## config.mk

```make
export PLATFORM = asap7
export DESIGN_NAME = eep_arb_flat
export DESIGN_NICKNAME = d
export VERILOG_FILES = /design/src/rtl/eep_arb_pkg.sv /design/src/rtl/eep_arb_if.sv /design/src/rtl/eep_chrg_timer.sv /design/src/rtl/eep_arb.sv /design/src/flat_wrapper.sv
export SDC_FILE = /design/constraint.sdc
export NUM_CORES = 1
export LEC_CHECK = 0
export BUFFER_PORTS_ARGS = -buffer_cell BUFx2_ASAP7_75t_R
export CAP_MARGIN = 30
export CORE_ASPECT_RATIO = 0.7
export CORE_MARGIN = 1
export CORE_UTILIZATION = 45
export CORNER = BC
export DETAILED_ROUTE_END_ITERATION = 8
export GPL_TIMING_DRIVEN = 0
export PLACE_DENSITY_LB_ADDON = 0.3
export SLEW_MARGIN = 20
export SYNTH_ARGS = -nofsm -noshare
export SYNTH_HDL_FRONTEND = slang
export SYNTH_SLANG_ARGS = --single-unit
```

## constraint.sdc

```tcl
# times in ps, capacitances in fF
create_clock -name clk -period 270 [get_ports clk]
set_input_delay 54 -clock clk [delete_from_list [all_inputs] [get_ports clk]]
set_output_delay 54 -clock clk [all_outputs]
set_load 5 [all_outputs]
```

## src/rtl/eep_arb_pkg.sv

```systemverilog
// Shared types and widths for the EEPROM access arbiter.
package eep_arb_pkg;

   localparam int EEP_AW = 2;
   localparam int EEP_DW = 14;

   typedef enum logic [1:0] {IDLE, RD, WR, VFY} state_t;
   typedef enum logic {OWN_CTRL, OWN_CMD} owner_t;

endpackage

```

## src/rtl/eep_arb_if.sv

```systemverilog
// Requester handshakes and EEPROM pins of the arbiter, bundled for port connection.
interface eep_arb_if;
   import eep_arb_pkg::*;

   logic              ctrl_req;
   logic [EEP_AW-1:0] ctrl_addr;
   logic              ctrl_done;
   logic              cmd_req;
   logic              cmd_wr;
   logic [EEP_AW-1:0] cmd_addr;
   logic [EEP_DW-1:0] cmd_wr_data;
   logic              cmd_done;
   logic              cmd_err;
   logic [EEP_DW-1:0] rd_data;
   logic              busy;
   logic [EEP_AW-1:0] eep_addr;
   logic              eep_cs_n;
   logic              eep_r_w_n;
   logic              chrg_pmp_en;
   logic [EEP_DW-1:0] eep_wr_data;
   logic [EEP_DW-1:0] eep_rd_data;

   modport slave (
      input  ctrl_req, ctrl_addr, cmd_req, cmd_wr, cmd_addr, cmd_wr_data, eep_rd_data,
      output ctrl_done, cmd_done, cmd_err, rd_data, busy,
             eep_addr, eep_cs_n, eep_r_w_n, chrg_pmp_en, eep_wr_data
   );

   modport master (
      output ctrl_req, ctrl_addr, cmd_req, cmd_wr, cmd_addr, cmd_wr_data, eep_rd_data,
      input  ctrl_done, cmd_done, cmd_err, rd_data, busy,
             eep_addr, eep_cs_n, eep_r_w_n, chrg_pmp_en, eep_wr_data
   );

endinterface

```

## src/rtl/eep_chrg_timer.sv

```systemverilog
// Charge-pump down-counter: load starts a write window, expire_o marks its last cycle.
module eep_chrg_timer #(
   parameter int CHRG_CYCLES = 2400000
) (
   input  logic clk,
   input  logic rst,
   input  logic load_i,
   input  logic en_i,
   output logic expire_o
);

   localparam int            CW       = $clog2(CHRG_CYCLES + 1);
   localparam logic [CW-1:0] LOAD_VAL = CW'(CHRG_CYCLES);

   logic [CW-1:0] cnt_q, cnt_d;

   always_comb begin
      cnt_d = cnt_q;
      if (load_i) begin
         cnt_d = LOAD_VAL;
      end else if (en_i && (cnt_q != '0)) begin
         cnt_d = cnt_q - 1'b1;
      end
   end

   always_ff @(posedge clk) begin
      if (rst) begin
         cnt_q <= '0;
      end else begin
         cnt_q <= cnt_d;
      end
   end

   // Count was loaded with the full window, so the value 1 is the final enabled cycle.
   assign expire_o = en_i && (cnt_q == CW'(1));

endmodule

```

## src/rtl/eep_arb.sv

```systemverilog
// EEPROM arbiter/sequencer between the PID sequencer (ctrl) and UART interpreter (cmd).
// Optional write readback check enabled by defining EEP_WR_VERIFY_EN.
module eep_arb
   import eep_arb_pkg::*;
#(
   parameter int CHRG_CYCLES = 2400000,
   parameter int MAX_DEFER   = 4
) (
   input logic         clk,
   input logic         rst,
   eep_arb_if.slave    bus
);

   localparam int             DFW       = $clog2(MAX_DEFER + 1);
   localparam logic [DFW-1:0] DEFER_MAX = DFW'(MAX_DEFER);

   state_t            state_q, state_d;
   owner_t            owner_q, owner_d;
   logic [DFW-1:0]    defer_q, defer_d;
   logic [EEP_AW-1:0] eep_addr_q, eep_addr_d;
   logic [EEP_DW-1:0] eep_wr_data_q, eep_wr_data_d;
   logic [EEP_DW-1:0] rd_data_q, rd_data_d;
   logic              eep_cs_n_q, eep_cs_n_d;
   logic              eep_r_w_n_q, eep_r_w_n_d;
   logic              chrg_q, chrg_d;
   logic              ctrl_done_q, ctrl_done_d;
   logic              cmd_done_q, cmd_done_d;
   logic              cmd_err_q, cmd_err_d;
   logic              tmr_load, tmr_en, tmr_expire;
   logic              grant_cmd;

   eep_chrg_timer #(.CHRG_CYCLES(CHRG_CYCLES)) u_timer (
      .clk      (clk),
      .rst      (rst),
      .load_i   (tmr_load),
      .en_i     (tmr_en),
      .expire_o (tmr_expire)
   );

   // Pin values are computed one cycle ahead so every EEPROM pin comes straight off a flop.
   always_comb begin
      state_d       = state_q;
      owner_d       = owner_q;
      defer_d       = defer_q;
      eep_addr_d    = eep_addr_q;
      eep_wr_data_d = eep_wr_data_q;
      rd_data_d     = rd_data_q;
      eep_cs_n_d    = 1'b1;
      eep_r_w_n_d   = 1'b1;
      chrg_d        = 1'b0;
      ctrl_done_d   = 1'b0;
      cmd_done_d    = 1'b0;
      cmd_err_d     = 1'b0;
      tmr_load      = 1'b0;
      tmr_en        = 1'b0;
      grant_cmd     = 1'b0;

      case (state_q)
         IDLE: begin
            if (!bus.cmd_req) begin
               defer_d = '0;
            end
            // A done cycle never arbitrates, so a req the requester is still dropping is ignored.
            if (!ctrl_done_q && !cmd_done_q) begin
               grant_cmd = bus.cmd_req && (!bus.ctrl_req || (defer_q == DEFER_MAX));
               if (grant_cmd) begin
                  owner_d    = OWN_CMD;
                  eep_addr_d = bus.cmd_addr;
                  defer_d    = '0;
                  eep_cs_n_d = 1'b0;
                  if (bus.cmd_wr) begin
                     state_d       = WR;
                     eep_r_w_n_d   = 1'b0;
                     chrg_d        = 1'b1;
                     eep_wr_data_d = bus.cmd_wr_data;
                     tmr_load      = 1'b1;
                  end else begin
                     state_d = RD;
                  end
               end else if (bus.ctrl_req) begin
                  owner_d    = OWN_CTRL;
                  eep_addr_d = bus.ctrl_addr;
                  eep_cs_n_d = 1'b0;
                  state_d    = RD;
                  if (bus.cmd_req && (defer_q < DEFER_MAX)) begin
                     defer_d = defer_q + 1'b1;
                  end
               end
            end
         end

         RD: begin
            rd_data_d = bus.eep_rd_data;
            state_d   = IDLE;
            if (owner_q == OWN_CTRL) begin
               ctrl_done_d = 1'b1;
            end else begin
               cmd_done_d = 1'b1;
            end
         end

         WR: begin
            tmr_en = 1'b1;
            if (tmr_expire) begin
`ifdef EEP_WR_VERIFY_EN
               state_d    = VFY;
               eep_cs_n_d = 1'b0;
`else
               state_d    = IDLE;
               cmd_done_d = 1'b1;
`endif
            end else begin
               eep_cs_n_d  = 1'b0;
               eep_r_w_n_d = 1'b0;
               chrg_d      = 1'b1;
            end
         end

`ifdef EEP_WR_VERIFY_EN
         VFY: begin
            rd_data_d  = bus.eep_rd_data;
            cmd_err_d  = (bus.eep_rd_data != eep_wr_data_q);
            cmd_done_d = 1'b1;
            state_d    = IDLE;
         end
`endif

         default: begin
            state_d = IDLE;
         end
      endcase
   end

   always_ff @(posedge clk) begin
      if (rst) begin
         state_q       <= IDLE;
         owner_q       <= OWN_CTRL;
         defer_q       <= '0;
         eep_addr_q    <= '0;
         eep_wr_data_q <= '0;
         rd_data_q     <= '0;
         eep_cs_n_q    <= 1'b1;
         eep_r_w_n_q   <= 1'b1;
         chrg_q        <= 1'b0;
         ctrl_done_q   <= 1'b0;
         cmd_done_q    <= 1'b0;
         cmd_err_q     <= 1'b0;
      end else begin
         state_q       <= state_d;
         owner_q       <= owner_d;
         defer_q       <= defer_d;
         eep_addr_q    <= eep_addr_d;
         eep_wr_data_q <= eep_wr_data_d;
         rd_data_q     <= rd_data_d;
         eep_cs_n_q    <= eep_cs_n_d;
         eep_r_w_n_q   <= eep_r_w_n_d;
         chrg_q        <= chrg_d;
         ctrl_done_q   <= ctrl_done_d;
         cmd_done_q    <= cmd_done_d;
         cmd_err_q     <= cmd_err_d;
      end
   end

   assign bus.ctrl_done   = ctrl_done_q;
   assign bus.cmd_done    = cmd_done_q;
   assign bus.cmd_err     = cmd_err_q;
   assign bus.rd_data     = rd_data_q;
   assign bus.busy        = (state_q != IDLE);
   assign bus.eep_addr    = eep_addr_q;
   assign bus.eep_cs_n    = eep_cs_n_q;
   assign bus.eep_r_w_n   = eep_r_w_n_q;
   assign bus.chrg_pmp_en = chrg_q;
   assign bus.eep_wr_data = eep_wr_data_q;

endmodule

```

## src/flat_wrapper.sv

```systemverilog
// flat-port wrapper written by rule: the top's interface ports become plain ports
module eep_arb_flat import eep_arb_pkg::*;
#(
   parameter int CHRG_CYCLES = 2400000,
   parameter int MAX_DEFER   = 4
)
  (clk, rst, bus_ctrl_req, bus_ctrl_addr, bus_cmd_req, bus_cmd_wr, bus_cmd_addr, bus_cmd_wr_data, bus_eep_rd_data, bus_ctrl_done, bus_cmd_done, bus_cmd_err, bus_rd_data, bus_busy, bus_eep_addr, bus_eep_cs_n, bus_eep_r_w_n, bus_chrg_pmp_en, bus_eep_wr_data);
  eep_arb_if bus_i ();
  input logic clk;
  input logic rst;
  input wire logic [$bits(bus_i.ctrl_req)-1:0] bus_ctrl_req;
  input wire logic [$bits(bus_i.ctrl_addr)-1:0] bus_ctrl_addr;
  input wire logic [$bits(bus_i.cmd_req)-1:0] bus_cmd_req;
  input wire logic [$bits(bus_i.cmd_wr)-1:0] bus_cmd_wr;
  input wire logic [$bits(bus_i.cmd_addr)-1:0] bus_cmd_addr;
  input wire logic [$bits(bus_i.cmd_wr_data)-1:0] bus_cmd_wr_data;
  input wire logic [$bits(bus_i.eep_rd_data)-1:0] bus_eep_rd_data;
  output wire logic [$bits(bus_i.ctrl_done)-1:0] bus_ctrl_done;
  output wire logic [$bits(bus_i.cmd_done)-1:0] bus_cmd_done;
  output wire logic [$bits(bus_i.cmd_err)-1:0] bus_cmd_err;
  output wire logic [$bits(bus_i.rd_data)-1:0] bus_rd_data;
  output wire logic [$bits(bus_i.busy)-1:0] bus_busy;
  output wire logic [$bits(bus_i.eep_addr)-1:0] bus_eep_addr;
  output wire logic [$bits(bus_i.eep_cs_n)-1:0] bus_eep_cs_n;
  output wire logic [$bits(bus_i.eep_r_w_n)-1:0] bus_eep_r_w_n;
  output wire logic [$bits(bus_i.chrg_pmp_en)-1:0] bus_chrg_pmp_en;
  output wire logic [$bits(bus_i.eep_wr_data)-1:0] bus_eep_wr_data;
  assign bus_i.ctrl_req = bus_ctrl_req;
  assign bus_i.ctrl_addr = bus_ctrl_addr;
  assign bus_i.cmd_req = bus_cmd_req;
  assign bus_i.cmd_wr = bus_cmd_wr;
  assign bus_i.cmd_addr = bus_cmd_addr;
  assign bus_i.cmd_wr_data = bus_cmd_wr_data;
  assign bus_i.eep_rd_data = bus_eep_rd_data;
  assign bus_ctrl_done = bus_i.ctrl_done;
  assign bus_cmd_done = bus_i.cmd_done;
  assign bus_cmd_err = bus_i.cmd_err;
  assign bus_rd_data = bus_i.rd_data;
  assign bus_busy = bus_i.busy;
  assign bus_eep_addr = bus_i.eep_addr;
  assign bus_eep_cs_n = bus_i.eep_cs_n;
  assign bus_eep_r_w_n = bus_i.eep_r_w_n;
  assign bus_chrg_pmp_en = bus_i.chrg_pmp_en;
  assign bus_eep_wr_data = bus_i.eep_wr_data;
  eep_arb #(.CHRG_CYCLES(CHRG_CYCLES), .MAX_DEFER(MAX_DEFER)) u_core (.clk(clk), .rst(rst), .bus(bus_i));
endmodule
```

* Word-level counts from Yosys, hierarchy flattened
Index checks and enable logic that the tools add are counted.
** Storage, ports and cells
- Bits in registers :: 63
- Input bits :: 37
- Output and inout port bits :: 37
- Word-level logic and storage cells :: 79
** Operators by class
- Equal/unequal tests :: 7
- Multiplexer cells :: 36
- Add/sub/neg operators :: 2
- Magnitude comparators :: 1
- Reduce and logical (&&, ||, !) cells :: 19
- Bitwise logic cells :: 1
** Operators with widths (count)
- 2-to-1 mux 22 bit :: 2
- equality test 22 x 1 -> 1 bit (second input constant) :: 1
- nonzero test 22 bit :: 1
- subtractor 22 x 1 -> 22 bit (second input constant) :: 1
- 2-to-1 mux 1 bit :: 17
- 2-to-1 mux 3 bit :: 5
- 2-to-1 mux 2 bit :: 7
- case mux 1 bit (2 select lines) :: 4
- AND reduction 3 bit :: 2
- nonzero test 2 bit :: 3
- logical AND 1 bit :: 5
- != test 2 x 1 -> 1 bit (second input constant) :: 2
- case mux 2 bit (2 select lines) :: 1
- AND reduction 4 bit :: 1
- OR reduction 2 bit :: 2
- adder 3 x 1 -> 3 bit (second input constant) :: 1
- equality test 3 bit (second input constant) :: 1
- zero test 1 bit :: 3
- < comparator 3 bit (second input constant) :: 1
- != test 3 x 2 -> 1 bit (second input constant) :: 1
- equality test 2 x 1 -> 1 bit (second input constant) :: 1
- equality test 2 bit (second input constant) :: 1
- zero test 2 bit :: 1
- logical OR 1 bit :: 1
- inverter 1 bit :: 1

* Logic depth before layout (Yosys ltp)
Gate-level depths: netlist of the first run.
- Word-level depth :: 7
- Gate-level depth with buffers :: 8
- Gate-level depth less buffers :: 5

* Cells and area by module
From an unflattened synthesis of the first run, not the netlist that was laid out.
** Unflattened totals
- Cell total of the unflattened synthesis :: 354
- Area, all modules :: 46.014 sq um
** By module, submodules not included
- eep_arb :: cells an instance 225, instances 1, area an instance 28.548 sq um
- eep_chrg_timer :: cells an instance 129, instances 1, area an instance 17.467 sq um

* Worst setup path after synthesis of the first run
Ideal clock, no wire load.
- Kind :: reg-to-reg
- Start :: register u_core.u_timer.cnt_q[8]
- End :: register u_core.u_timer.cnt_q[15]
- Data arrival time :: 175.1 ps
- Cell stages (with the launch flop) :: 7
- Period minus slack after synthesis :: 190.2 ps
- Buffers on the path :: 1
- Library setup time :: 15.1 ps
- Required time :: 254.9 ps
- Path slack :: 79.8 ps
- Cells stage by stage :: DFFHQNx1 AND4x1 AND4x1 BUFx3 OR4x2 XNOR2x2 OA21x2
** On the way
- Word-level cells in the longest chain between the ends :: 3
** RTL lines
- start: declaration :: RTL line eep_chrg_timer.sv:15 : logic [CW-1:0] cnt_q, cnt_d;
- start signal: assignment :: RTL line eep_chrg_timer.sv:30 : cnt_q <= cnt_d;
- subtractor 22 x 1 -> 22 bit or nonzero test 22 bit (tied branches) :: RTL line eep_chrg_timer.sv:22, eep_chrg_timer.sv:21
- 2-to-1 mux 22 bit or logical AND 1 bit (tied branches) :: RTL line eep_chrg_timer.sv:21 : end else if (en_i && (cnt_q != '0)) begin
- 2-to-1 mux 22 bit or nonzero test 2 bit (tied branches)
Several ways; a longest one is shown, not always the timed one. The select of a mux whose other input is x is not followed.
A chain may end at the register's enable or synchronous reset.

* Worst setup path after layout of the first run
- Start :: register u_core.state_q[1]
- End :: output port bus_busy
** On the way
- Word-level cells in the longest chain between the ends :: 1
** RTL lines
- start: declaration :: RTL line eep_arb.sv:17 : state_t state_q, state_d;
- start signal: assignment :: RTL line eep_arb.sv:149 : state_q <= state_d;
- nonzero test 2 bit :: RTL line eep_arb.sv:168 : assign bus.busy = (state_q != IDLE);
- end: declaration :: RTL line flat_wrapper.sv:22 : output wire logic [$bits(bus_i.busy)-1:0] bus_busy;
Every way passes these cells.

==> impl_metrics.toml, run 1 <==
[routing]
via_per_inst = 6.69
vias = 3229
drt-initial-drc-count = 73
wl_m2_um = 352
antenna_left = 0
wl_m3_um = 355
remaining_drc_errors = 0
drtPass1Iterations = 2
dr_wl_m4_um = 122
wl_per_cell_um = 1.79
wl_um = 865

[finish]
drive_above_1_share = 0.478
multi_input_area_um2 = 21.1
area.growth.synth_to_final_pct = 21.0
final_cells = 483
register_area_um2 = 18.4
n_fill_cell = 523
nNetsFinal = 455
antenna_cells = 0

[clocking]
cts-root-buf = "BUFx4"
cts_setup_buffers = 0
cts_tree = "done"
clock_path_buffers = 2
path_clk_slew_ps = 16
cts_made_buffers = 9
postCtsHoldBufs = 0
ctsResizeCount = 0
clkSinkCount = 63
htree_levels = 3
clk_latency_ps = 47

[setup_path]
cpMostUsedCell = "BUFx2"
r2r_start = "u_core.state_q[0]$_SDFFE_PP0P_"
cp.arrival_ps = 170
slowest_delay_ps = 43
critPathLaunchType = "flip-flop"
cp_max_fo = 10
reg2reg_slack_ps = 73
slowest_stage = "DFFHQNx1"
crit_chain = "BUFx2 > NAND2x1 > BUFx2"
path_class = "reg -> out"
path_delay_family = "buffers and inverters"
worst_ep_required_time_ps = 216
r2r_cells = 8
end_kind = "primary output"
r2r_end = "u_core.u_timer.cnt_q[2]$_SDFFE_PP0P_"
critPathBufInv = 2

[pwr]
p_leak_nw = 35.5
ir_drop_mv = 4.39
power.density_nw_per_um2 = 18500

[grt]
grt_pass1_wl_um = 1380
grt_pass1_vias = 3056
grt_max_degree = 11
grt_usage = 0.0776
overflow = 0

[floorplan]
rows = 30
core-area_um2 = 94.9
dieArea_um2 = 141
die_w_um = 13.8
start_util = 0.461
die_y_um = 10.3
io_pins = 74

[place]
place_congestion = 0.535
io_buffers = 71
hpwlAfterDp_um = 659
placed_cells = 467

[timing]
final-max-slew-violation-count = 0
relSlewSlack = 0.832
clock_skew_ps = 3.03
period_minus_slack_ps = 224
fmaxAchievable_mhz = 4470
period_share = 0.828
finalSetupTns_ps = 0
hold_viol = 0
tightestPinTransition_ps = 53.6
setup_viol = 0
rsz0062_at_grt = "no"

[min_path]
hold_class = "in -> reg"
min_path_cells = 2
hold_path.startpoint = "bus_cmd_wr"
holdPathEnd = "u_core.state_q[0]$_SDFFE_PP0P_"

[synthesis]
ys_ff_latch = 63
syn-cell-area_um2 = 43.8
syn_nets = 373
seq_area_frac_synth = 0.420
synth_cell_type_count = 32
synthCells = 336
avgSynthCellArea_um2 = 0.130
yosys_warnings = 1

[run]
maxCapViolCount = 0

[status]
status = "completed"
power breakdown:
part | switching (W) | total (W) | leakage, nW | internal (W)
Combinational | 0.000125 | 0.000232 | 23.3 | 0.000107
Clock | 0.000129 | 0.000346 | 1.96 | 0.000217
Sequential | 0.0000136 | 0.000403 | 10.2 | 0.000390
metrics by stage:
step,power [W],worst slack [ps],hold slack (ps),cell area (µm²),utilization
finish,0.000982,46.5,21.4,53.0,0.558
global route,0.00100,41.4,19.8,53.0,0.558
CTS,0.000982,46.9,20.9,53.0,0.558
detailed placement,0.000647,70.9,44.4,50.7,0.534
global placement,0.000645,72.6,42.8,50.7,0.534
floorplan,0.000599,79.8,41.5,43.8,-
state kept, by name, indices dropped and copies added (netlist names):
register / cells
u_core.defer_q: 3
u_core.bus.ctrl_done: 1
u_core.bus.eep_r_w_n: 1
u_core.bus.rd_data: 14
u_core.state_q: 2
u_core.bus.eep_addr: 2
u_core.bus.eep_cs_n: 1
u_core.owner_q: 1
u_core.bus.eep_wr_data: 14
u_core.u_timer.cnt_q: 22
u_core.bus.chrg_pmp_en: 1
u_core.bus.cmd_done: 1
per-layer routing:
layer	up-vias	global-route usage	part of all wire
M3	216	0.136	0.41
M2	1671	0.173	0.41
M1	1297	-	-
M7	-	0	0
M5	0	0.0196	0.038
M4	45	0.0517	0.14
M6	0	0	0
cell usage in the layout (no fill, tap or decap), drive strengths merged:
| cell type | n |
|---|---|
| AND2 | 16 |
| AND3 | 14 |
| AND4 | 12 |
| AND5 | 3 |
| AO21 | 27 |
| AO221 | 1 |
| AOI21 | 6 |
| AOI211 | 3 |
| BUF | 105 |
| DFFHQN | 63 |
| INV | 58 |
| NAND2 | 15 |
| NOR2 | 5 |
| NOR3 | 1 |
| OA21 | 16 |
| OA211 | 32 |
| OA31 | 2 |
| OAI21 | 4 |
| OR2 | 14 |
| OR3 | 4 |
| OR4 | 6 |
| OR5 | 2 |
| TIELO | 1 |
| XNOR2 | 12 |
| XOR2 | 1 |
logic make-up after synthesis:
kind of cell	synth area share
other	0.000999
AO/OA/AOI/OAI	0.229
buffers and inverters	0.0976
AND/OR/NAND/NOR	0.206
flip-flops	0.420
XOR/XNOR	0.0476
synthesized netlist by cell type (all sizes together):
cell,count,area (µm²)
AND5,3,0.350
AO21,27,2.36
OR2,14,1.22
AOI21,6,0.700
AND3,14,1.22
XOR2,1,0.160
XNOR2,12,1.92
NAND2,15,1.31
OR5,2,0.233
DFFHQN,63,18.4
OR3,4,0.365
BUF,18,1.74
OA21,16,1.63
NOR3,1,0.160
AO221,1,0.146
TIELO,1,0.0437
OA211,32,3.73
OAI21,4,0.467
AOI211,3,0.525
OR4,6,0.642
AND2,16,1.81
AND4,12,1.24
NOR2,5,0.437
OA31,2,0.437
INV,58,2.54
worst max path at each step:
stage | start | endpoint | slack, ps | depth (start not counted)
after global routing | u_core.state_q[1]$_SDFFE_PP0P_ | bus_busy | 41 | 3
after floorplan | u_core.u_timer.cnt_q[8]$_SDFFE_PP0P_ | u_core.u_timer.cnt_q[15]$_SDFFE_PP0P_ | 80 | 6
after global placement | u_core.u_timer.cnt_q[8]$_SDFFE_PP0P_ | u_core.u_timer.cnt_q[15]$_SDFFE_PP0P_ | 73 | 6
final | u_core.state_q[1]$_SDFFE_PP0P_ | bus_busy | 46 | 3
after CTS | u_core.state_q[1]$_SDFFE_PP0P_ | bus_busy | 47 | 3
after detailed placement | u_core.u_timer.cnt_q[8]$_SDFFE_PP0P_ | u_core.u_timer.cnt_q[6]$_SDFFE_PP0P_ | 71 | 6
cell type report:
cell class	instances	share of cell area
Inverter	58	0.0479
Timing Repair Buffer	71	0.0977
Multi-Input combinational cell	196	0.398
Buffer	18	0.0328
Sequential cell	63	0.347
Tap cell	60	0.0330
Clock buffer	16	0.0429
Tie cell	1	0.000826
Power figures use the tool's default switching activity.
==> run 2, diff against run 1 <==
- clock period: 270 -> 210 ps (I/O delays scaled with it)
==> run 2 against run 1 <==
Non-clock buffer count unchanged. Total power increased by 29%. Combinational power increased by 29%. Critical path type unchanged.
==> impl_metrics.toml, run 2 (same netlist as run 1, synthesis figures left out) <==
[clocking]
postCtsHoldBufs = 0
cts_setup_buffers = 0
htree_levels = 3
clock_path_buffers = 2
clkSinkCount = 63
cts-root-buf = "BUFx4"
ctsResizeCount = 1
cts_tree = "done"
clk_latency_ps = 47
path_clk_slew_ps = 16
cts_made_buffers = 9

[timing]
relSlewSlack = 0.834
tightestPinTransition_ps = 53.1
fmaxAchievable_mhz = 4900
period_minus_slack_ps = 204
clock_skew_ps = 2.96
hold_viol = 0
setup_viol = 0
period_share = 0.973
final-max-slew-violation-count = 0
rsz0062_at_grt = "no"
finalSetupTns_ps = 0

[floorplan]
die_y_um = 10.3
rows = 30
die_w_um = 13.8
io_pins = 74
core-area_um2 = 94.9
start_util = 0.461
dieArea_um2 = 141

[grt]
grt_max_degree = 11
overflow = 0
grt_pass1_wl_um = 1380
grt_usage = 0.0777
grt_pass1_vias = 3057

[pwr]
power.density_nw_per_um2 = 23800
p_total_w = 0.00126
ir_drop_mv = 5.67
p_leak_nw = 35.6

[finish]
drive_above_1_share = 0.480
area.growth.synth_to_final_pct = 21.2
largest_register = "u_core.u_timer.cnt_q"
largest_reg_flops = 22
antenna_cells = 0
final_cell_mix = "BUFx2, DFFHQNx1, INVx1, OA211x2, AO21x1"
utilization = 0.559
stdcell_area_um2 = 53.0
n_fill_cell = 524
mostFrequentLayoutCell = "BUFx2"
nNetsFinal = 455

[routing]
via_per_inst = 6.67
top_layer = "M5"
drt-initial-drc-count = 76
antenna_left = 0
wl_um = 866
remaining_drc_errors = 0
drtPass1Iterations = 3
wl_m2_um = 354
vias = 3222
wl_per_cell_um = 1.79
wl_m3_um = 356
dr_wl_m4_um = 121

[place]
io_buffers = 71
place_area_um2 = 50.7
hpwlAfterDp_um = 659
place_congestion = 0.535

[setup_path]
end_kind = "primary output"
cp.arrival_ps = 162
worst_ep_required_time_ps = 168
cp_max_fo = 10
path_class = "reg -> out"
reg2reg_slack_ps = 12
critPathLaunchType = "flip-flop"

[status]
status = "completed"

[run]
maxCapViolCount = 0

[min_path]
hold_class = "in -> reg"
-- run 2: cell type report --
type                            instances  area [µm²]  area share
Multi-Input combinational cell        196        21.1       0.399
Sequential cell                        63        18.4       0.346
Timing Repair Buffer                   71        5.18      0.0976
Inverter                               58        2.54      0.0478
Clock buffer                           16        2.27      0.0429
Tap cell                               60        1.75      0.0330
Buffer                                 18        1.74      0.0327
Tie cell                                1      0.0437    0.000825
-- run 2: report_power, final --
part / internal [W] / total, W / switching [W]
clock: 0.000279 / 0.000445 / 0.000166
sequential: 0.000501 / 0.000519 / 0.0000175
combinational: 0.000138 / 0.000299 / 0.000161
total: 0.000918 / 0.00126 / 0.000345
-- run 2: final timing paths --
path | start | endpoint | cells after the start
worst max-delay path | u_core.state_q[1]$_SDFFE_PP0P_ | bus_busy | 3
worst min-delay path | bus_cmd_wr | u_core.state_q[0]$_SDFFE_PP0P_ | 2
worst max register to register | u_core.state_q[0]$_SDFFE_PP0P_ | u_core.u_timer.cnt_q[2]$_SDFFE_PP0P_ | 8
worst min register to register | u_core.owner_q$_SDFFE_PP0P_ | u_core.bus.ctrl_done$_SDFF_PP0_ | 1
-- run 2: layer usage --
layer,vias up,global-route usage
M7,-,0
M3,220,0.137
M5,0,0.0196
M6,0,0
M4,45,0.0504
M1,1297,-
M2,1660,0.174
-- run 2: per-stage QoR --
stage / worst slack [ps] / std cells / hold slack [ps]
after CTS: 6.00 / 483 / 8.93
after global routing: 0.225 / 483 / 7.75
after detailed placement: 10.9 / 467 / 44.4
after floorplan: 19.8 / 336 / 41.5
after global placement: 12.6 / 467 / 42.8
final: 5.75 / 483 / 9.28
-- run 2: critical path, cell delays in order (launching register included) --
cell	delay (ps)
DFFHQNx1	43
BUFx2	28
NAND2x2	20
BUFx2	23
==> run 3, diff against run 2 <==
- BUFFER_PORTS_ARGS: -buffer_cell BUFx2_ASAP7_75t_R -> default
- DONT_BUFFER_PORTS: default -> 1
==> run 3 against run 2 <==
Maximum frequency is 2.7% higher. Critical path depth is 5 higher. Clock power shrank 30%. Global-route usage fell by 0.12 points. Final area shrank 11%. Register-to-register slack about the same. Die area stayed put. Core utilization decreased by 6.3 points. Combinational power decreased by 13%. Setup slack improved by 5.5 ps. First-iteration DRC count down 12%. Critical path type is now reg -> reg. Critical endpoint is now u_core.u_timer.cnt_q[2]$_SDFFE_PP0P_. Largest cell class unchanged.
==> impl_metrics.toml, run 3 (same netlist as run 1, synthesis figures left out) <==
[setup_path]
slowest_stage = "DFFHQNx1"
slowest_delay_ps = 39
reg2reg_slack_ps = 11
path_delay_family = "simple AND/OR/NAND/NOR gates"
cp.arrival_ps = 241
critPathBufInv = 3
worst_ep_required_time_ps = 252
end_kind = "flip-flop"
crit_chain = "BUFx6f > AND4x2 > NAND2x1 > OR3x2 > BUFx6f > AND2x4 > BUFx12f > AND2x4"
path_class = "reg -> reg"
critPathLaunchType = "flip-flop"
cp_max_fo = 10

[pwr]
p_total_w = 0.00109
power.density_nw_per_um2 = 23100
ir_drop_mv = 4.31
p_leak_nw = 31.1

[floorplan]
die_w_um = 13.8
dieArea_um2 = 141
start_util = 0.461
rows = 30
core-area_um2 = 94.9
die_y_um = 10.3
io_pins = 74

[status]
status = "completed"

[timing]
fin_hold_ws_ps = 3.61
worst_slack_ps = 11.2
period_minus_slack_ps = 199
hold_viol = 0
clock_skew_ps = 2.74
tightestPinTransition_ps = 63.8
finalSetupTns_ps = 0
setup_viol = 0
rsz0062_at_grt = "no"
period_share = 0.947
fmaxAchievable_mhz = 5030
final-max-slew-violation-count = 0
relSlewSlack = 0.801

[finish]
nNetsFinal = 385
area.growth.synth_to_final_pct = 7.56
n_fill_cell = 473
utilization = 0.496
largest_register = "u_core.u_timer.cnt_q"
antenna_cells = 0
drive_above_1_share = 0.372
largest_reg_flops = 22
mostFrequentLayoutCell = "DFFHQNx1"
final_cell_mix = "DFFHQNx1, INVx1, OA211x2, AO21x1, BUFx2"

[routing]
drtPass1Iterations = 2
vias = 2987
wl_um = 849
remaining_drc_errors = 0
via_per_inst = 7.25
drt-initial-drc-count = 67
wl_per_cell_um = 2.06
antenna_left = 0

[grt]
grt_pass1_vias = 2753
grt_pass1_wl_um = 1350
grt_usage = 0.0765
grt_max_degree = 11
overflow = 0

[place]
hpwlAfterDp_um = 640
dpl_worst_slack_ps = 12.4
io_buffers = 0
place_congestion = 0.561

[clocking]
ctsResizeCount = 0
htree_levels = 3
cts-root-buf = "BUFx4"
clkSinkCount = 63
path_clk_slew_ps = 16
cts_made_buffers = 9
postCtsHoldBufs = 1
clk_latency_ps = 46
clock_path_buffers = 2
cts_setup_buffers = 0
cts_tree = "done"

[run]
maxCapViolCount = 0

[min_path]
hold_class = "in -> reg"
[run 3: changes by cell type in the layout (fill, tap and decap cells not counted), sizes merged]
cell	before	now
BUF	105	34
[run 3: per-layer routing]
metal  up-vias  track usage  wire length [µm]
M1        1156            -                 -
M2        1591        0.183               377
M3         192        0.127               328
M4          48       0.0454                98
M5           0       0.0208                46
M6           0            0                 0
M7           -            0                 0
[run 3: path summary, 6_finish.rpt]
check | from | end | cells past startpoint
max reg2reg | u_core.state_q[0]$_SDFFE_PP0P_ | u_core.u_timer.cnt_q[2]$_SDFFE_PP0P_ | 8
min | bus_eep_rd_data[10] | u_core.bus.rd_data[10]$_SDFFE_PP0P_ | 1
min reg2reg | u_core.owner_q$_SDFFE_PP0P_ | u_core.bus.ctrl_done$_SDFF_PP0_ | 1
max | u_core.state_q[0]$_SDFFE_PP0P_ | u_core.u_timer.cnt_q[2]$_SDFFE_PP0P_ | 8
[run 3: layout make-up]
cell class                 count  area, µm²  area share
multi-input combinational    196       21.1       0.448
sequential                    63       18.4       0.390
inverter                      58       2.54      0.0539
tap                           60       1.75      0.0372
buffer                        18       1.74      0.0369
clock buffer                  15       1.49      0.0316
timing repair buffer           1     0.0729     0.00155
tie                            1     0.0437    0.000929
[run 3: power breakdown]
group | switching (W) | internal, W
Sequential | 0.0000174 | 0.000502
Clock | 0.000156 | 0.000154
Combinational | 0.000151 | 0.000109
Total | 0.000324 | 0.000765
[run 3: metrics by stage]
stage | cells | instance area, µm²
final | 412 | 47.1
after global routing | 412 | 47.1
after CTS | 412 | 47.1
after detailed placement | 396 | 45.5
after global placement | 396 | 45.5
after floorplan | 336 | 43.8
